`src/rtl/regfile_read_arbiter.sv`:
```
// Shares one register-file read port between NUM_REQ requesters with a 1-cycle registered response.
// Optional build macro RFARB_FIXED_PRIORITY_EN selects fixed lowest-index priority instead of round-robin.
module regfile_read_arbiter #(
    parameter int unsigned NUM_REQ    = 4,
    parameter int unsigned DATA_WIDTH = 64,
    parameter int unsigned REG_COUNT  = 32,
    parameter int unsigned ADDR_WIDTH = $clog2(REG_COUNT),
    parameter int unsigned ZERO_REG   = 1
) (
    input  logic                          clk_i,
    input  logic                          reset_i,
    input  logic [NUM_REQ-1:0]            req_valid_i,
    input  logic [NUM_REQ*ADDR_WIDTH-1:0] req_addr_i,
    output logic [NUM_REQ-1:0]            req_ready_o,
    output logic [ADDR_WIDTH-1:0]         mux_select_o,
    input  logic [DATA_WIDTH-1:0]         mux_data_i,
    output logic [NUM_REQ-1:0]            rsp_valid_o,
    output logic [DATA_WIDTH-1:0]         rsp_data_o,
    output logic                          busy_o
);

    localparam int unsigned PTR_W = (NUM_REQ > 1) ? $clog2(NUM_REQ) : 1;
    localparam logic [ADDR_WIDTH-1:0] ZERO_ADDR = ADDR_WIDTH'(REG_COUNT - 1);
    localparam logic [PTR_W-1:0]      LAST_IDX  = PTR_W'(NUM_REQ - 1);

    logic [PTR_W-1:0] grant_idx;
    logic             grant_any;
    logic             zero_hit;

`ifdef RFARB_FIXED_PRIORITY_EN
    // Fixed priority: lowest valid index wins.
    always_comb begin
        grant_idx = '0;
        grant_any = 1'b0;
        for (int unsigned i = 0; i < NUM_REQ; i++) begin
            if (!grant_any && req_valid_i[i]) begin
                grant_idx = PTR_W'(i);
                grant_any = 1'b1;
            end
        end
    end
`else
    logic [PTR_W-1:0] rr_ptr;
    logic [PTR_W-1:0] scan_idx;

    // Round-robin: scan from rr_ptr, wrapping modulo NUM_REQ; first valid wins.
    always_comb begin
        grant_idx = '0;
        grant_any = 1'b0;
        scan_idx  = '0;
        for (int unsigned i = 0; i < NUM_REQ; i++) begin
            scan_idx = PTR_W'((32'(rr_ptr) + i) % NUM_REQ);
            if (!grant_any && req_valid_i[scan_idx]) begin
                grant_idx = scan_idx;
                grant_any = 1'b1;
            end
        end
    end

    // Pointer moves just past the winner only when a transfer happens.
    always_ff @(posedge clk_i) begin
        if (reset_i) begin
            rr_ptr <= '0;
        end else if (grant_any) begin
            rr_ptr <= (grant_idx == LAST_IDX) ? '0 : grant_idx + PTR_W'(1);
        end
    end
`endif

    // Grant and mux select are suppressed while reset is asserted.
    always_comb begin
        req_ready_o  = '0;
        mux_select_o = '0;
        if (grant_any && !reset_i) begin
            req_ready_o[grant_idx] = 1'b1;
            mux_select_o = req_addr_i[32'(grant_idx)*ADDR_WIDTH +: ADDR_WIDTH];
        end
    end

    assign zero_hit = (ZERO_REG != 0) && (mux_select_o == ZERO_ADDR);

    // Response register: data only updates on a transfer, otherwise holds.
    always_ff @(posedge clk_i) begin
        if (reset_i) begin
            rsp_valid_o <= '0;
            rsp_data_o  <= '0;
            busy_o      <= 1'b0;
        end else begin
            rsp_valid_o <= req_ready_o;
            busy_o      <= |req_ready_o;
            if (|req_ready_o) begin
                rsp_data_o <= zero_hit ? '0 : mux_data_i;
            end
        end
    end

endmodule

```
`config.mk`:
```
export PLATFORM = ihp-sg13g2
export DESIGN_NAME = regfile_read_arbiter
export DESIGN_NICKNAME = d
export VERILOG_FILES = /design/src/rtl/regfile_read_arbiter.sv
export SDC_FILE = /design/constraint.sdc
export NUM_CORES = 1
export LEC_CHECK = 0
export ABC_AREA = 1
export BUFFER_PORTS_ARGS = -buffer_cell sg13g2_buf_2
export CAP_MARGIN = 40
export CORE_AREA = 17 17 108 178
export CTS_CLUSTER_SIZE = 4
export DETAILED_ROUTE_END_ITERATION = 10
export DIE_AREA = 0 0 125 195
export PLACE_DENSITY = 0.92
export SLEW_MARGIN = 30
export SYNTH_ARGS = -nofsm -noshare
export SYNTH_HDL_FRONTEND = slang
export SYNTH_SLANG_ARGS = --single-unit
```
`constraint.sdc`:
```
create_clock -name clk_i -period 3.8 [get_ports clk_i]
set_clock_uncertainty 0.15 [all_clocks]
set_input_delay 1.14 -clock clk_i [delete_from_list [all_inputs] [get_ports clk_i]]
set_output_delay 1.14 -clock clk_i [all_outputs]
set_load 0.05 [all_outputs]
```
==> results.py, run 1 <==
metrics = {
    "worst_setup_path": {
        "crit_path_max_fanout": 7,
        "arrival_ns": 2.43,
        "worstReg2RegStart": "rr_ptr[0]$_SDFFE_PP0P_",
        "crit_cells": 13,
        "crit_top_cell": "nand2_1",
        "path_class": "in2out",
        "cp_data_required_time_ns": 2.51,
        "critPathTopFamily": "simple AND/OR/NAND/NOR gates",
        "endpoint": "mux_select_o[3]",
        "critical-path-max-stage-delay_ns": 0.16,
        "reg2reg_depth": 18,
        "startpoint": "req_valid_i[3]",
        "worstPathCellList": "buf_2 > nand2_1 > a21oi_1 > nor2_1 > nand2_1 > nand3_1 > nand2_2 > buf_2 > nand3_1 > nand2_1 > nor2_1 > nor2_2 > buf_4",
        "worstSetupStartpointType": "input port",
        "cp_num_buf_inv": 3,
        "critPathSlowestCell": "a21oi_1",
        "endpoint_kind": "primary output",
        "reg2reg_to": "rsp_data_o[23]$_SDFFE_PP0P_",
        "r2r_setup_slack_ns": 1.20,
    },
    "route": {
        "drt_iter0_drc": 290,
        "avgRoutedWirePerCell_um": 23.2,
        "routed_wl_um": 18000,
        "wl_metal4_um": 1280,
        "via_per_inst": 5.20,
        "wirelength_metal2_um": 10800,
        "detailroute.via_count": 4033,
        "ant_nets": 0,
        "routed-wl-metal3_um": 5870,
        "drc": 0,
        "drt-pass1-iter-count": 4,
    },
    "timing": {
        "setup_violations": 0,
        "fin_crit_ns": 3.72,
        "fmax_ghz": 0.269,
        "drv_slew": 0,
        "holdWs_ns": 0.155,
        "drv_fanout": 1,
        "rsz0062_at_grt": "yes",
        "hold_viol": 0,
        "period_share_pct": 97.9,
        "max_slew_margin_pct": 89.8,
        "worst_pin_slew_ns": 0.255,
    },
    "pwr": {
        "power.density_nw_per_um2": 297,
        "peakVddDrop_uv": 5930,
        "p_leak_nw": 333,
        "power_mw": 3.09,
    },
    "final_layout": {
        "stdcell_count": 776,
        "mostFrequentLayoutCell": "buf_2",
        "synthToLayoutAreaGrowth_pct": 35.7,
        "final_cell_mix": "buf_2, nand2_1, dfrbpq_1, tiehi, nand2_2",
        "final_nets": 859,
        "diodes": 0,
        "multi_input_area_sq_um": 3620,
        "drive_above_1_share_pct": 41.8,
        "ff_latch_area_sq_um": 3480,
        "fillers": 646,
    },
    "synthesis": {
        "synth.ff_latch_count": 71,
        "ys_seq_area_share_pct": 45.3,
        "syn-cell-area_sq_um": 7680,
        "ys_types": 21,
        "syn_area_per_cell_sq_um": 15.6,
        "synth_cells": 491,
        "ys.warnings.count": 1,
    },
    "placement": {
        "place.gp.congestion": 0.539,
        "numPortBuffers": 167,
        "post-dp-hpwl_um": 14700,
        "numPlacedInstances": 745,
    },
    "floorplan": {
        "ioPinCount": 168,
        "rows": 42,
        "initial_core_util_pct": 53.3,
        "core_sq_um": 14400,
        "die_x_um": 125,
        "tap-cell-count": 0,
        "fp.dieH_um": 195,
        "dieArea_sq_um": 24400,
    },
    "global_route": {
        "grt_antenna_before_repair": 0,
        "busiest_layer": "Metal2",
        "grt_use_metal4_pct": 1.24,
        "grt.total_usage_pct": 10.3,
        "grt_pass1_vias": 3922,
        "grt_overflow": 0,
        "grt_start_max_net_pins": 17,
        "metal3_usage_pct": 11.5,
        "metal2_usage_pct": 31.1,
        "grt_pass1_wl_um": 27600,
    },
    "hold_path": {
        "min_path_type": "reg2reg",
    },
    "clock_network": {
        "htreeDepth": 4,
        "clk_pin_slew_ns": 0.03,
        "cts_buffer_depth": 2,
        "clkLatencyLatePin_ns": 0.29,
        "cts_buffers": 17,
        "cts_tree": "built",
        "clock_sinks": 71,
        "ctsHoldBuffers": 0,
        "cts_root_buffer": "buf_8",
    },
    "run_status": {
        "outcome": "complete, but fails checks",
        "violations": "max-fanout violations",
    },
    "run": {
        "cap_viol_max_count": 0,
    },
}
==> power by group <==
group	internal [mW]	switching, mW
Combinational	0.336	0.708
Clock	0.636	0.251
Sequential	1.13	0.0350
==> logic make-up (layout without fill, tap and decap cells) <==
group | after synthesis | in the layout | synth area share [%]
other cells | 1 | 71 | 0.0945
compound gates | 69 | 69 | 12.5
flops | 71 | 71 | 45.3
xor+xnor | 2 | 2 | 0.378
buf+inv | 44 | 259 | 7.73
simple gates | 304 | 304 | 34.0
==> worst reg2reg max path, delay by kind of cell, from the launching register on <==
kind / cells / stage delay [ns]
simple gates: 11 / 0.93
buf+inv: 5 / 0.89
flops: 1 / 0.26
compound gates: 2 / 0.23
==> how the worst min path moves through the flow <==
| stage | from | end | slack (ns) | cells past startpoint |
|---|---|---|---|---|
| detailed placement | rsp_data_o[58]$_SDFFE_PP0P_ | rsp_data_o[58]$_SDFFE_PP0P_ | 0.15 | 2 |
| global route | rsp_data_o[18]$_SDFFE_PP0P_ | rsp_data_o[18]$_SDFFE_PP0P_ | 0.17 | 2 |
| finish | rsp_data_o[58]$_SDFFE_PP0P_ | rsp_data_o[58]$_SDFFE_PP0P_ | 0.16 | 2 |
| floorplan | rr_ptr[1]$_SDFFE_PP0P_ | rr_ptr[1]$_SDFFE_PP0P_ | 0.20 | 2 |
| CTS | rsp_data_o[58]$_SDFFE_PP0P_ | rsp_data_o[58]$_SDFFE_PP0P_ | 0.16 | 2 |
| global placement | rsp_data_o[59]$_SDFFE_PP0P_ | rsp_data_o[59]$_SDFFE_PP0P_ | 0.14 | 2 |
==> cell type report <==
cell class	instances	share of cell area [%]
sequential	71	33.4
tie	71	4.94
clock buffer	17	7.19
timing repair buffer	222	18.7
inverter	11	0.592
clock inverter	9	0.470
multi-input combinational	375	34.7
==> repair_timing <==
item                       CTS  global route
resized for setup            0            13
setup buffers                0             5
setup endpoints to repair    0             5
==> Yosys cell counts <==
cell      count  area (sq um)
a21oi_1       8          72.6
tiehi         1          7.26
inv_1        10          54.4
buf_8         3          70.8
nor2_2        6          65.3
nand4_1       1          10.9
xor2_1        1          14.5
buf_16        6           272
nor2_1       26           189
nand3_1      15           136
dfrbpq_1     71          3480
buf_4         2          29.0
nor3_1        4          36.3
a21oi_2      60           871
nand2_1     124           900
inv_2         1          7.26
buf_1        22           160
nor2b_1      64           581
xnor2_1       1          14.5
a221oi_1      1          14.5
nand2_2      64           697
==> flip-flops by register name (all words and copies together) (netlist names) <==
name and flops:
rr_ptr 2, rsp_valid_o 4, busy_o 1, rsp_data_o 64
==> metal layers <==
metal   part of all wire, %  vias to the layer above
Metal4                  7.1                        6
Metal3                   33                      161
Metal2                   60                     1767
Metal5                 0.18                        -
Metal1                    -                     2099
==> metrics by stage <==
step	area (sq um)	setup WS, ns	setup TNS (ns)	util (%)
4_1_cts	10300	0.0703	0	71.8
5_1_grt	10400	-0.110	-0.377	72.4
3_3_place_gp	9540	0.163	0	66.2
6_report	10400	0.0783	0	72.4
2_1_floorplan	8190	0.162	0	-
3_5_place_dp	9540	0.0609	0	66.2
Note: power is estimated with default switching activity, not from simulation.
==> run 2: changes to the inputs <==
Settings changed: BUFFER_PORTS_ARGS -buffer_cell sg13g2_buf_2 to -buffer_cell sg13g2_buf_4, CORE_AREA 17 17 108 178 to 17 17 137 140, DIE_AREA 0 0 125 195 to 0 0 154 157, MAX_ROUTING_LAYER set to Metal4.
==> run 2 against run 1 <==
  * Core utilization rose by 3.1 points
  * Flip-flop and latch count did not move
  * Final cell count fell by 0.13%
  * Highest routed layer is now Metal4
  * Largest cell class unchanged
  * Maximum frequency rose by 0.40%
  * Clock-buffer cell count did not move
  * The run still ends with max-fanout violations unresolved
  * Sequential power barely moved
  * Clock power fell by 40%
  * Worst hold slack improved by 0.0096 ns
  * Sequential share of layout area fell by 1.5 points
  * Die area fell by 0.81%
  * Combinational power rose by 4%
  * Final area rose by 4.7%
==> results.py, run 2 (synthesis results as in run 1) <==
metrics = {
    "timing": {
        "fin_setup_tns_ns": 0,
        "drv_fanout": 1,
        "setup_violations": 0,
        "rsz0062_at_grt": "no",
        "worst_pin_slew_ns": 0.254,
        "fmax_ghz": 0.270,
        "drv_slew": 0,
        "hold_viol": 0,
        "max_slew_margin_pct": 89.9,
        "holdWs_ns": 0.165,
        "fin_crit_ns": 3.71,
        "finalWorstSetupSlack_ns": 0.0932,
        "period_share_pct": 97.5,
    },
    "floorplan": {
        "initial_core_util_pct": 53.1,
        "dieArea_sq_um": 24200,
        "rows": 32,
        "ioPinCount": 168,
        "core_sq_um": 14500,
        "die_x_um": 154,
        "fp.dieH_um": 157,
        "tap-cell-count": 0,
    },
    "pwr": {
        "peakVddDrop_uv": 14400,
        "power.density_nw_per_um2": 254,
        "p_leak_nw": 313,
        "power_mw": 2.77,
    },
    "clock_network": {
        "cts_buffers": 17,
        "cts_root_buffer": "buf_4",
        "clkLatencyLatePin_ns": 0.33,
        "clock_sinks": 71,
        "cts_buffer_depth": 2,
        "htreeDepth": 4,
        "clk_pin_slew_ns": 0.03,
        "cts_tree": "built",
    },
    "final_layout": {
        "multi_input_area_sq_um": 3600,
        "largest_registers": "rsp_data_o (64), rsp_valid_o (4), rr_ptr (2)",
        "diodes": 0,
        "drive_above_1_share_pct": 40.8,
        "largest_register": "rsp_data_o",
        "fillers": 635,
        "fin_util_pct": 75.5,
        "synthToLayoutAreaGrowth_pct": 42.1,
        "stdcell_count": 775,
        "ff_latch_area_sq_um": 3480,
        "mostFrequentLayoutCell": "buf_4",
        "final_cell_mix": "buf_4, nand2_1, dfrbpq_1, tiehi",
        "largest_reg_flops": 64,
        "final_nets": 858,
        "final_cell_area_sq_um": 10900,
    },
    "global_route": {
        "grt_pass1_wl_um": 26200,
        "grt_antenna_before_repair": 0,
        "grt.total_usage_pct": 13.5,
        "grt_pass1_vias": 4025,
        "grt_start_max_net_pins": 17,
        "grt_overflow": 0,
    },
    "route": {
        "drc": 0,
        "via_per_inst": 5.00,
        "wl_metal4_um": 518,
        "routed_wl_um": 17100,
        "detailroute.via_count": 3874,
        "routed-wl-metal3_um": 7050,
        "top_layer_used": "Metal4",
        "ant_nets": 0,
        "avgRoutedWirePerCell_um": 22.1,
        "wirelength_metal2_um": 9550,
        "drt_iter0_drc": 230,
        "drt-pass1-iter-count": 4,
    },
    "worst_setup_path": {
        "crit_path_max_fanout": 8,
        "cp_data_required_time_ns": 2.51,
        "worstSetupStartpointType": "input port",
        "arrival_ns": 2.42,
        "endpoint_kind": "primary output",
        "path_class": "in2out",
    },
    "run_status": {
        "violations": "max-fanout violations",
        "outcome": "complete, but fails checks",
    },
    "hold_path": {
        "min_path_type": "reg2reg",
    },
    "placement": {
        "place_area_sq_um": 10400,
        "numPlacedInstances": 745,
        "post-dp-hpwl_um": 14400,
        "place_ws_ns": 0.0765,
        "numPortBuffers": 167,
        "place.gp.congestion": 0.720,
    },
    "run": {
        "cap_viol_max_count": 0,
    },
}
## run 2: worst paths after layout
kind,slack (ns),endpoint,cells past startpoint,startpoint
setup / recovery,0.09,mux_select_o[2],14,req_valid_i[3]
hold / removal,0.16,rsp_data_o[28]$_SDFFE_PP0P_,2,rsp_data_o[28]$_SDFFE_PP0P_
setup reg to reg,1.16,rsp_data_o[9]$_SDFFE_PP0P_,20,rr_ptr[0]$_SDFFE_PP0P_
hold reg to reg,0.16,rsp_data_o[28]$_SDFFE_PP0P_,2,rsp_data_o[28]$_SDFFE_PP0P_
## run 2: where the power goes
part,internal (mW),switching (mW)
Sequential,1.12,0.0364
Combinational,0.389,0.689
Clock,0.324,0.206
Total,1.84,0.931
## run 2: worst max-delay path, stage by stage
cell	delay, ns
buf_4	0.06
nand2_1	0.06
nand2_2	0.07
nor2_1	0.16
nor2_2	0.08
nand2_1	0.06
inv_1	0.05
nor2_2	0.09
buf_1	0.18
nand3_1	0.14
nand2_1	0.07
nor2_1	0.06
nor2_1	0.06
buf_4	0.14
## run 2: repair_timing
action | 4_1_cts | 5_1_grt
setup endpoints to repair | 0 | 4
hold buffers | 0 | 0
gates resized for setup | 0 | 1
endpoints found under the hold margin | 0 | 0
setup buffers | 0 | 4
## run 2: final cells by class
cell class	count	share of cell area, %
tie	71	4.72
clock buffer	17	3.59
multi-input combinational	375	33.0
clock inverter	9	0.449
sequential	71	31.9
timing repair buffer	221	25.8
inverter	11	0.565
## run 2: per-layer routing
layer   vias up  global-route usage [%]
Metal4        0                   0.213
Metal5        -                       -
Metal2     1676                    25.5
Metal1     2091                       -
Metal3      107                    14.5
==> run 3: changes to the inputs <==
Settings changed: CELL_PAD_IN_SITES_DETAIL_PLACEMENT set to 1, CELL_PAD_IN_SITES_GLOBAL_PLACEMENT set to 2, CORE_AREA 17 17 137 140 to 17 17 169 172, DIE_AREA 0 0 154 157 to 0 0 186 189, PLACE_DENSITY 0.92 to 0.93.
==> run 3 against run 2 <==
  * The run still ends with max-fanout violations unresolved
  * Final area grew 4.4%
  * Critical path depth is the same
  * Die area grew 45%
  * Setup slack lost 0.014 ns
  * Non-clock buffer count grew 6
  * Clock power grew 71%
  * Worst hold slack lost 0.0020 ns
  * First-iteration DRC count shrank 34%
  * Register-to-register slack lost 0.04 ns
  * Clock-buffer cell count is the same
  * Combinational power grew 6%
  * Sequential share of layout area shrank 1.3 points
  * Largest power group unchanged
==> results.py, run 3 (synthesis results as in run 1) <==
metrics = {
    "clock_network": {
        "ctsHoldBuffers": 0,
        "clkLatencyLatePin_ns": 0.29,
        "cts_root_buffer": "buf_8",
        "clk_pin_slew_ns": 0.03,
        "cts_buffers": 17,
        "cts_buffer_depth": 2,
        "htreeDepth": 4,
        "clock_sinks": 71,
        "cts_tree": "built",
    },
    "pwr": {
        "power.density_nw_per_um2": 282,
        "clkPwrFrac_pct": 28.1,
        "p_leak_nw": 737,
        "peakVddDrop_uv": 4350,
        "pwr-share-comb_pct": 35.7,
        "pwr-share-seq_pct": 36.2,
        "p_int_mw": 2.20,
        "swShare_pct": 31.5,
        "power_mw": 3.22,
        "p_switching_mw": 1.01,
    },
    "global_route": {
        "grt_start_max_net_pins": 17,
        "grt_antenna_before_repair": 0,
        "grt.total_usage_pct": 9.96,
        "grt_pass1_wl_um": 29000,
        "grt_pass1_vias": 4282,
        "grt_overflow": 0,
    },
    "final_layout": {
        "final_nets": 864,
        "largest_reg_flops": 64,
        "largest_registers": "rsp_data_o (64), rsp_valid_o (4), rr_ptr (2)",
        "drive_above_1_share_pct": 42.1,
        "ff_latch_area_sq_um": 3480,
        "final_cell_mix": "buf_4, nand2_1, dfrbpq_1, tiehi, nand2_2",
        "mostFrequentLayoutCell": "buf_4",
        "largest_register": "rsp_data_o",
        "diodes": 0,
        "multi_input_area_sq_um": 3620,
        "fillers": 1599,
        "synthToLayoutAreaGrowth_pct": 48.4,
    },
    "timing": {
        "worst_pin_slew_ns": 0.402,
        "hold_viol": 0,
        "drv_fanout": 1,
        "holdWs_ns": 0.163,
        "drv_slew": 0,
        "setup_violations": 0,
        "max_slew_margin_pct": 84.0,
        "fin_crit_ns": 3.72,
        "period_share_pct": 97.9,
        "fmax_ghz": 0.269,
    },
    "route": {
        "detailroute.via_count": 3774,
        "routed_wl_um": 19000,
        "ant_nets": 0,
        "drt_iter0_drc": 152,
        "avgRoutedWirePerCell_um": 24.3,
        "via_per_inst": 4.83,
        "drc": 0,
        "drt-pass1-iter-count": 4,
    },
    "worst_setup_path": {
        "worstSetupStartpointType": "input port",
        "worstReg2RegStart": "rr_ptr[0]$_SDFFE_PP0P_",
        "arrival_ns": 2.43,
        "crit_path_max_fanout": 6,
        "endpoint_kind": "primary output",
        "reg2reg_to": "rsp_data_o[14]$_SDFFE_PP0P_",
        "r2r_setup_slack_ns": 1.12,
        "reg2reg_depth": 19,
        "cp_data_required_time_ns": 2.51,
        "path_class": "in2out",
    },
    "floorplan": {
        "fp.dieH_um": 189,
        "die_x_um": 186,
        "rows": 40,
        "ioPinCount": 168,
        "initial_core_util_pct": 33.5,
        "dieArea_sq_um": 35200,
        "core_sq_um": 22900,
        "tap-cell-count": 0,
    },
    "placement": {
        "place.gp.congestion": 0.703,
        "post-dp-hpwl_um": 15900,
        "numPortBuffers": 167,
    },
    "hold_path": {
        "hold_path_depth": 2,
        "hold_start": "rsp_data_o[13]$_SDFFE_PP0P_",
        "min_path_type": "reg2reg",
        "hold_path_end": "rsp_data_o[13]$_SDFFE_PP0P_",
    },
    "run": {
        "cap_viol_max_count": 0,
    },
    "run_status": {
        "outcome": "complete, but fails checks",
        "violations": "max-fanout violations",
    },
}
==> run 3: cell types whose count changed in the layout (fill, tap and decap cells not counted) <==
cell	before	now
buf_16	0	16
buf_8	16	4
buf_2	1	5
nor2_1	26	22
nor2_2	6	10
nand2_1	124	122
nand2_2	64	66
buf_1	53	52
buf_4	168	167
==> run 3: worst max path at each step <==
stage | start | end | slack [ns] | cells past startpoint
2_1_floorplan | req_valid_i[0] | req_ready_o[1] | 0.16 | 10
3_3_place_gp | req_valid_i[1] | mux_select_o[0] | 0.17 | 17
3_5_place_dp | req_valid_i[0] | mux_select_o[2] | 0.02 | 16
4_1_cts | req_valid_i[0] | mux_select_o[2] | 0.01 | 16
5_1_grt | req_valid_i[3] | mux_select_o[2] | -0.03 | 13
6_report | req_valid_i[3] | mux_select_o[1] | 0.08 | 14
==> run 3: timing repair <==
| action | in CTS | in global routing |
|---|---|---|
| resized for setup | 0 | 10 |
| endpoints found under the setup margin | 0 | 4 |
| setup buffers | 0 | 11 |
==> run 3: cell type report <==
cell class                 instances  area share [%]
clock buffer                      17            6.58
timing repair buffer             227            25.6
multi-input combinational        375            31.8
inverter                          11           0.541
clock inverter                     9           0.430
tie                               71            4.52
sequential                        71            30.5
==> run 3: power groups by stage <==
stage               Sequential, mW  Combinational, mW  Clock, mW
detailed placement            1.17               1.06          0
CTS                           1.17               1.06      0.923
global placement              1.17               1.02          0
floorplan                     1.28              0.641          0
global route                  1.17               1.24      0.954
finish                        1.17               1.15      0.904
==> run 3: worst max-delay path, stage by stage <==
cell,delay (ns)
buf_4,0.06
nand2_1,0.06
nand2_2,0.08
nor2_1,0.18
nor2_2,0.09
nand2_1,0.06
inv_1,0.05
nor2_2,0.12
buf_2,0.15
nand3_1,0.10
nand2_1,0.06
nor2_1,0.06
nor2_1,0.07
buf_4,0.14
==> run 3: stage by stage <==
stage                     util (%)  instance area, sq um  TNS [ns]  std cells  setup slack (ns)
after CTS                     49.1                 11300         0        770            0.0114
after detailed placement      45.6                 10500         0        744            0.0186
final                         49.7                 11400         0        781            0.0790
after floorplan                  -                  8190         0        561             0.162
after global routing          49.7                 11400   -0.0605        781           -0.0325
after global placement        45.6                 10500         0        744             0.170
==> run 3: per-layer routing <==
layer | global-route usage, % | wire length, um | share of wire [%]
Metal5 | - | 0 | 0
Metal2 | 18.0 | 10600 | 56
Metal3 | 11.5 | 8360 | 44
Metal4 | 0 | 65 | 0.34
